--- config.mk ---
export PLATFORM = ihp-sg13g2
export DESIGN_NAME = block_packer_flat
export DESIGN_NICKNAME = d
export VERILOG_FILES = /design/src/rtl/block_packer_pkg.sv /design/src/rtl/block_packer_if.sv /design/src/rtl/block_packer_bit_accumulator.sv /design/src/rtl/block_packer.sv /design/src/flat_wrapper.sv
export SDC_FILE = /design/constraint.sdc
export NUM_CORES = 2
export LEC_CHECK = 0
export ABC_CLOCK_PERIOD_IN_PS = 5150
export BUFFER_PORTS_ARGS = -buffer_cell sg13g2_buf_2
export CAP_MARGIN = 10
export CORE_ASPECT_RATIO = 1.75
export CORE_MARGIN = 30
export CORE_UTILIZATION = 35
export DETAILED_ROUTE_END_ITERATION = 16
export GPL_TIMING_DRIVEN = 0
export MAX_ROUTING_LAYER = Metal4
export PLACE_DENSITY_LB_ADDON = 0.05
export SLEW_MARGIN = 20
export SYNTH_ARGS = -nofsm -noshare
export SYNTH_HDL_FRONTEND = slang
export SYNTH_SLANG_ARGS = --single-unit
export TNS_END_PERCENT = 30
--- constraint.sdc ---
create_clock -name clk -period 5.15 [get_ports clk]
set_input_delay 1.2875 -clock clk [delete_from_list [all_inputs] [get_ports clk]]
set_output_delay 1.2875 -clock clk [all_outputs]
set_load 0.03 [all_outputs]
--- src/rtl/block_packer_pkg.sv ---
// rtl/block_packer_pkg.sv - shared types for the block packer
// Block geometry, header/residual layout and the width clamp helper.
package block_packer_pkg;
  localparam int NUM_PIXELS = 32;
  localparam int NUM_CH     = 4;
  localparam int WORD_W     = 32;

  typedef logic [3:0] width_t;

  typedef struct packed {
    width_t r_w;
    width_t g_w;
    width_t b_w;
    width_t a_w;
  } widths_t;

  typedef struct packed {
    logic [7:0] r_min;
    logic [7:0] g_min;
    logic [7:0] b_min;
    logic [7:0] a_min;
  } min_values_t;

  typedef struct packed {
    min_values_t min_values;
    widths_t     widths;
  } header_t;

  typedef logic [NUM_PIXELS-1:0][NUM_CH-1:0][7:0] residuals_t;

  typedef struct packed {
    header_t    header;
    residuals_t residuals;
  } header_residual_reg;

  function automatic width_t clamp_width(input width_t w);
    return (w > 4'd8) ? 4'd8 : w;
  endfunction
endpackage

--- src/rtl/block_packer_if.sv ---
// rtl/block_packer_if.sv - block input and word stream handshake bundle
// master drives blocks in and consumes words; slave is the packer side.
interface block_packer_if;
  import block_packer_pkg::*;

  logic               in_valid;
  logic               in_ready;
  header_residual_reg hr_reg;
  logic               out_valid;
  logic               out_ready;
  logic [WORD_W-1:0]  out_data;
  logic               out_last;

  modport master (
    output in_valid, hr_reg, out_ready,
    input  in_ready, out_valid, out_data, out_last
  );

  modport slave (
    input  in_valid, hr_reg, out_ready,
    output in_ready, out_valid, out_data, out_last
  );
endinterface

--- src/rtl/block_packer_bit_accumulator.sv ---
// rtl/block_packer_bit_accumulator.sv - 40-bit LSB-first bit gatherer
// Appends up to 8 bits at position fill; pops the low 32 bits once fill>=32.
module block_packer_bit_accumulator
  import block_packer_pkg::*;
(
  input  logic        clk,
  input  logic        rst,
  input  logic        clear,
  input  logic        append,
  input  logic [7:0]  data,
  input  width_t      width,
  input  logic        pop,
  output logic [31:0] word,
  output logic        word_avail,
  output logic        can_append
);
  logic [39:0] buf_q;
  logic [5:0]  fill_q;
  logic [39:0] base;
  logic [5:0]  base_fill;
  logic [7:0]  mask;
  logic [39:0] ins;

  // A pop and an append may share a cycle: the append lands after the shift.
  always_comb begin
    base      = pop ? {32'h0, buf_q[39:32]} : buf_q;
    base_fill = pop ? fill_q - 6'd32 : fill_q;
    mask      = 8'((9'd1 << width) - 9'd1);
    ins       = 40'(data & mask) << base_fill;
  end

  always_ff @(posedge clk) begin
    if (rst || clear) begin
      buf_q  <= '0;
      fill_q <= '0;
    end else begin
      buf_q  <= append ? (base | ins) : base;
      fill_q <= base_fill + (append ? 6'(width) : 6'd0);
    end
  end

  assign word       = buf_q[31:0];
  assign word_avail = (fill_q >= 6'd32);
  assign can_append = (fill_q <= 6'd32);
endmodule

--- src/rtl/block_packer.sv ---
// rtl/block_packer.sv - serialises one header+residual block into 32-bit words
// Two header words, then residuals packed at their channel widths, LSB-first.
module block_packer
  import block_packer_pkg::*;
(
  input logic           clk,
  input logic           rst,
  block_packer_if.slave bus
);
  localparam logic [1:0] IDLE = 2'd0;
  localparam logic [1:0] HDR0 = 2'd1;
  localparam logic [1:0] HDR1 = 2'd2;
  localparam logic [1:0] BODY = 2'd3;
  localparam int NUM_ELEMS = NUM_PIXELS * NUM_CH;

  logic [1:0]         state;
  header_residual_reg hr_q;
  logic [7:0]         elem_cnt;
  logic [5:0]         words_left;
  logic               out_valid_q;
  logic               out_last_q;
  logic [WORD_W-1:0]  out_data_q;

  width_t            cw [NUM_CH];
  logic [5:0]        total_w;
  logic [4:0]        pix;
  logic [1:0]        ch;
  logic              accept, hs, out_free, body_load, append;
  logic              can_append, word_avail;
  logic [WORD_W-1:0] acc_word;

  always_comb begin
    cw[0]     = clamp_width(hr_q.header.widths.r_w);
    cw[1]     = clamp_width(hr_q.header.widths.g_w);
    cw[2]     = clamp_width(hr_q.header.widths.b_w);
    cw[3]     = clamp_width(hr_q.header.widths.a_w);
    total_w   = 6'(cw[0]) + 6'(cw[1]) + 6'(cw[2]) + 6'(cw[3]);
    pix       = elem_cnt[6:2];
    ch        = elem_cnt[1:0];
    accept    = bus.in_valid && bus.in_ready;
    hs        = out_valid_q && bus.out_ready;
    out_free  = !out_valid_q || bus.out_ready;
    // Body words start streaming on the same edge the second header word leaves.
    body_load = word_avail && (words_left != 6'd0) &&
                ((state == HDR1 && hs) || (state == BODY && out_free));
    append    = (state != IDLE) && (elem_cnt < 8'(NUM_ELEMS)) &&
                (can_append || body_load);
  end

  block_packer_bit_accumulator u_acc (
    .clk        (clk),
    .rst        (rst),
    .clear      (accept),
    .append     (append),
    .data       (hr_q.residuals[pix][ch]),
    .width      (cw[ch]),
    .pop        (body_load),
    .word       (acc_word),
    .word_avail (word_avail),
    .can_append (can_append)
  );

  always_ff @(posedge clk) begin
    if (rst) begin
      state       <= IDLE;
      hr_q        <= '0;
      elem_cnt    <= '0;
      words_left  <= '0;
      out_valid_q <= 1'b0;
      out_last_q  <= 1'b0;
      out_data_q  <= '0;
    end else begin
      if (append) elem_cnt <= elem_cnt + 8'd1;
      if (body_load) begin
        out_data_q  <= acc_word;
        out_valid_q <= 1'b1;
        out_last_q  <= (words_left == 6'd1);
        words_left  <= words_left - 6'd1;
      end
      case (state)
        IDLE: if (accept) begin
          hr_q        <= bus.hr_reg;
          elem_cnt    <= '0;
          out_data_q  <= bus.hr_reg.header.min_values;
          out_valid_q <= 1'b1;
          out_last_q  <= 1'b0;
          state       <= HDR0;
        end
        HDR0: if (hs) begin
          out_data_q <= {16'h0, cw[0], cw[1], cw[2], cw[3]};
          out_last_q <= (total_w == 6'd0);
          words_left <= total_w;
          state      <= HDR1;
        end
        HDR1: if (hs) begin
          if (!body_load) out_valid_q <= 1'b0;
          if (out_last_q) out_last_q <= 1'b0;
          state <= out_last_q ? IDLE : BODY;
        end
        BODY: if (hs && !body_load) begin
          out_valid_q <= 1'b0;
          if (out_last_q) begin
            out_last_q <= 1'b0;
            state      <= IDLE;
          end
        end
        default: state <= IDLE;
      endcase
    end
  end

  assign bus.in_ready  = !rst && (state == IDLE);
  assign bus.out_valid = out_valid_q;
  assign bus.out_data  = out_data_q;
  assign bus.out_last  = out_last_q;
endmodule

--- src/flat_wrapper.sv ---
// flat-port wrapper written by rule: the top's interface ports become plain ports
module block_packer_flat import block_packer_pkg::*;
  (clk, rst, bus_in_valid, bus_hr_reg, bus_out_ready, bus_in_ready, bus_out_valid, bus_out_data, bus_out_last);
  block_packer_if bus_i ();
  input logic clk;
  input logic rst;
  input wire logic [$bits(bus_i.in_valid)-1:0] bus_in_valid;
  input wire logic [$bits(bus_i.hr_reg)-1:0] bus_hr_reg;
  input wire logic [$bits(bus_i.out_ready)-1:0] bus_out_ready;
  output wire logic [$bits(bus_i.in_ready)-1:0] bus_in_ready;
  output wire logic [$bits(bus_i.out_valid)-1:0] bus_out_valid;
  output wire logic [$bits(bus_i.out_data)-1:0] bus_out_data;
  output wire logic [$bits(bus_i.out_last)-1:0] bus_out_last;
  assign bus_i.in_valid = bus_in_valid;
  assign bus_i.hr_reg = bus_hr_reg;
  assign bus_i.out_ready = bus_out_ready;
  assign bus_in_ready = bus_i.in_ready;
  assign bus_out_valid = bus_i.out_valid;
  assign bus_out_data = bus_i.out_data;
  assign bus_out_last = bus_i.out_last;
  block_packer u_core (.clk(clk), .rst(rst), .bus(bus_i));
endmodule
==> flow_summary.yaml <==
run_status:
  status: "finished, violations left"
  violations: "fanout limit"
synthesis:
  synth_cell_types: 41
  synth_top_cell_area_share_pct: 52.55
  yosys.area.top_type: "dfrbpq_1"
  ys_seq_area_share_pct: 52.55
  synth.most_common_cell: "nand2_1"
  ys_seq_elements: 1136
  synth_simple_gate_area_share_pct: 18.08
  synth_comb_area_leader: "simple AND/OR/NAND/NOR gates"
  netlist_area_um2: 105900
  synthMuxAreaShare_pct: 10.63
  synth_compound_area_share_pct: 12.26
  syn_avg_cell_area_um2: 17.49
  synthTopCellsByCount: "nand2_1, o21ai_1, dfrbpq_1"
  ys.flop_type: "dfrbpq_1"
  synth_xor_xnor_area_share_pct: 0.4112
  synth.top_cells.by_area: "dfrbpq_1, nand2_1, o21ai_1"
  synth_cells: 6056
  yosys_warnings: 1
job:
  cap_violations: 0
setup_path:
  crit_start: "u_core.elem_cnt[2]"
  arrival_ns: 5.45
  reg2reg_from: "u_core.elem_cnt[2]"
  cp_max_fo: 8
  required_ns: 5.46
  critPathLaunchType: "register"
  r2r_slack_ns: 0.02
  regToRegEndpoint: "u_core.u_acc.buf_q[12]"
  timing.critical_path.to: "u_core.u_acc.buf_q[12]"
  cp-end-kind: "register"
  crit_type: "reg -> reg"
  ff2ff_path_depth: 19
clock_tree:
  root_buffer: "buf_16"
  clock_latency_ns: 0.45
  ctsLongestPathBuffers: 4
  hold_buffers: 0
  cts_tree: "done"
  clk_pin_slew_worst_paths_ns: 0.03
  clock_sinks: 1136
  cts-buffers-inserted: 191
  htree_levels: 5
final_layout:
  final_nets: 10014
  design_area_um2: 136900
  regArea_um2: 55650
  final_core_util_pct: 45.41
  area_delta_synth_final_pct: 29.21
  multi_input_area_um2: 43820
  fill_cells: 18326
  drive_above_1_share_pct: 16.80
sta:
  worst_pin_slew_ns: 1.039
  hold_viol_final: 0
  whs_ns: 0.2872
  max_freq_mhz: 194.7
  drv_slew: 0
  setup_slack_ns: 0.01514
  rsz0062_at_grt: "no"
  setup-violations-final: 0
  finalClockSkew_ns: 0.01730
  period_share_pct: 99.71
  fanout_violations: 1
  final.min_clock_period_ns: 5.135
  slew_headroom_pct: 58.56
hold_path:
  min_path_type: "reg -> reg"
placement:
  place_ws_ns: -1.229
  hpwlAfterDp_um: 458500
  place_congestion: 0.7813
  portBuffers: 1109
  placed_area_um2: 127400
floorplanning:
  num_io_pins: 1111
  die_area_um2: 374800
  row_count: 192
  tapCellCount: 0
  core_um2: 301300
  die_h_um: 787.7
  fp.dieW_um: 475.8
  initial_utilization_pct: 35.15
global_route:
  overflow: 0
  grt_first_pass_wirelength_um: 662200
  grt_max_degree: 17
  grt_usage_pct: 24.40
  grt_pass1_vias: 56000
  antenna_found_initial: 25
routing:
  drtAntennaViolNets: 0
  wirelength_um: 533400
  viasPerCell: 6.597
  drt_iter0_markers: 7065
  post_drt_wl_per_cell_um: 59.58
  drtPass1Iterations: 5
  drcViolationCount: 0
  vias: 59059
pwr:
  ir_drop_uv: 11500
  leakagePower_nw: 10990
  power_density_nw_per_um2: 176.2
[worst max-delay path, cell delays in order, from the launching register on]
cell and delay, ns:
dfrbpq_1 0.21, buf_16 0.11, buf_2 0.34, buf_16 0.18
buf_2 0.37, buf_16 0.19, buf_2 0.43, buf_16 0.20
buf_2 0.38, buf_8 0.21, buf_1 0.46, a221oi_1 0.37
nor4_2 0.34, nor3_1 0.10, o21ai_1 0.18, o21ai_1 0.12
buf_2 0.11, a221oi_1 0.34, mux2_1 0.23, o21ai_1 0.08
[metrics by stage]
step           instances  setup TNS [ns]  power (W)
4_1_cts             8937               0    0.02395
3_5_place_dp        8732          -39.81    0.01522
6_report            8952               0    0.02411
5_1_grt             8952               0    0.02454
2_1_floorplan       7191               0    0.01393
3_3_place_gp        8300               0    0.01507
[worst min-delay path by stage]
| stage | from | to | cells after the start |
|---|---|---|---|
| after floorplan | u_core.u_acc.buf_q[29] | u_core.u_acc.buf_q[29] | 2 |
| after global placement | u_core.u_acc.buf_q[31] | u_core.u_acc.buf_q[31] | 2 |
| after detailed placement | u_core.u_acc.buf_q[31] | u_core.u_acc.buf_q[31] | 2 |
| after CTS | u_core.u_acc.buf_q[31] | u_core.u_acc.buf_q[31] | 2 |
| after global routing | u_core.u_acc.buf_q[15] | u_core.u_acc.buf_q[15] | 2 |
| final | u_core.u_acc.buf_q[15] | u_core.u_acc.buf_q[15] | 2 |
[state kept, by name, indices dropped and copies added, names as in the netlist]
signal                cells
u_core.words_left         6
u_core.u_acc.fill_q       6
u_core.bus.out_valid      1
u_core.bus.out_data      32
u_core.state              2
u_core.hr_q            1040
u_core.bus.out_last       1
u_core.u_acc.buf_q       40
u_core.elem_cnt           8
[final cells by class]
class	instances	share of cell area [%]
Antenna cell	2	0.007955
Buffer	571	4.598
Clock buffer	205	6.795
Inverter	22	0.1034
Multi-Input combinational cell	4326	32.02
Sequential cell	1136	40.67
Tie cell	1136	6.025
Timing Repair Buffer	1554	9.786
[report_power, final]
part	internal [W]	switching, W
registers	0.0128	0.000318
clock network	0.00580	0.00310
logic	0.000703	0.00141
total	0.0193	0.00484
[cells in the final DEF (no fill, tap or decap), drive strengths merged, types with 22 or more instances in the layout]
master  count
nor2      137
mux2      114
nor3       22
a221oi     26
dfrbpq   1136
inv        22
mux4      241
nand2b     44
and2       28
nor2b      45
buf      2330
xnor2      26
o21ai    1162
tiehi    1136
nand3      30
a22oi     114
a21oi      62
nand2    2193
[logic make-up after synthesis]
kind of cell	Yosys count
AO/OA/AOI/OAI	1384
buffers and inverters	593
other	1
multiplexers	355
XOR/XNOR	30
AND/OR/NAND/NOR	2557
flip-flops	1136
[per-layer routing]
metal | up-vias | wire (µm) | global-route usage (%)
Metal4 | 0 | 53490 | 2.834
Metal2 | 29024 | 251600 | 42.65
Metal5 | - | 0 | -
Metal1 | 26424 | - | -
Metal3 | 3611 | 228300 | 27.06
[what timing repair did]
item | CTS | global route
setup buffers | 0 | 1
pin swaps | 0 | 1
cloned | 0 | 0
hold endpoints to repair | 0 | 0
setup endpoints to repair | 40 | 17
resized for setup | 16 | 4
Note: power is estimated with default switching activity, not from simulation.
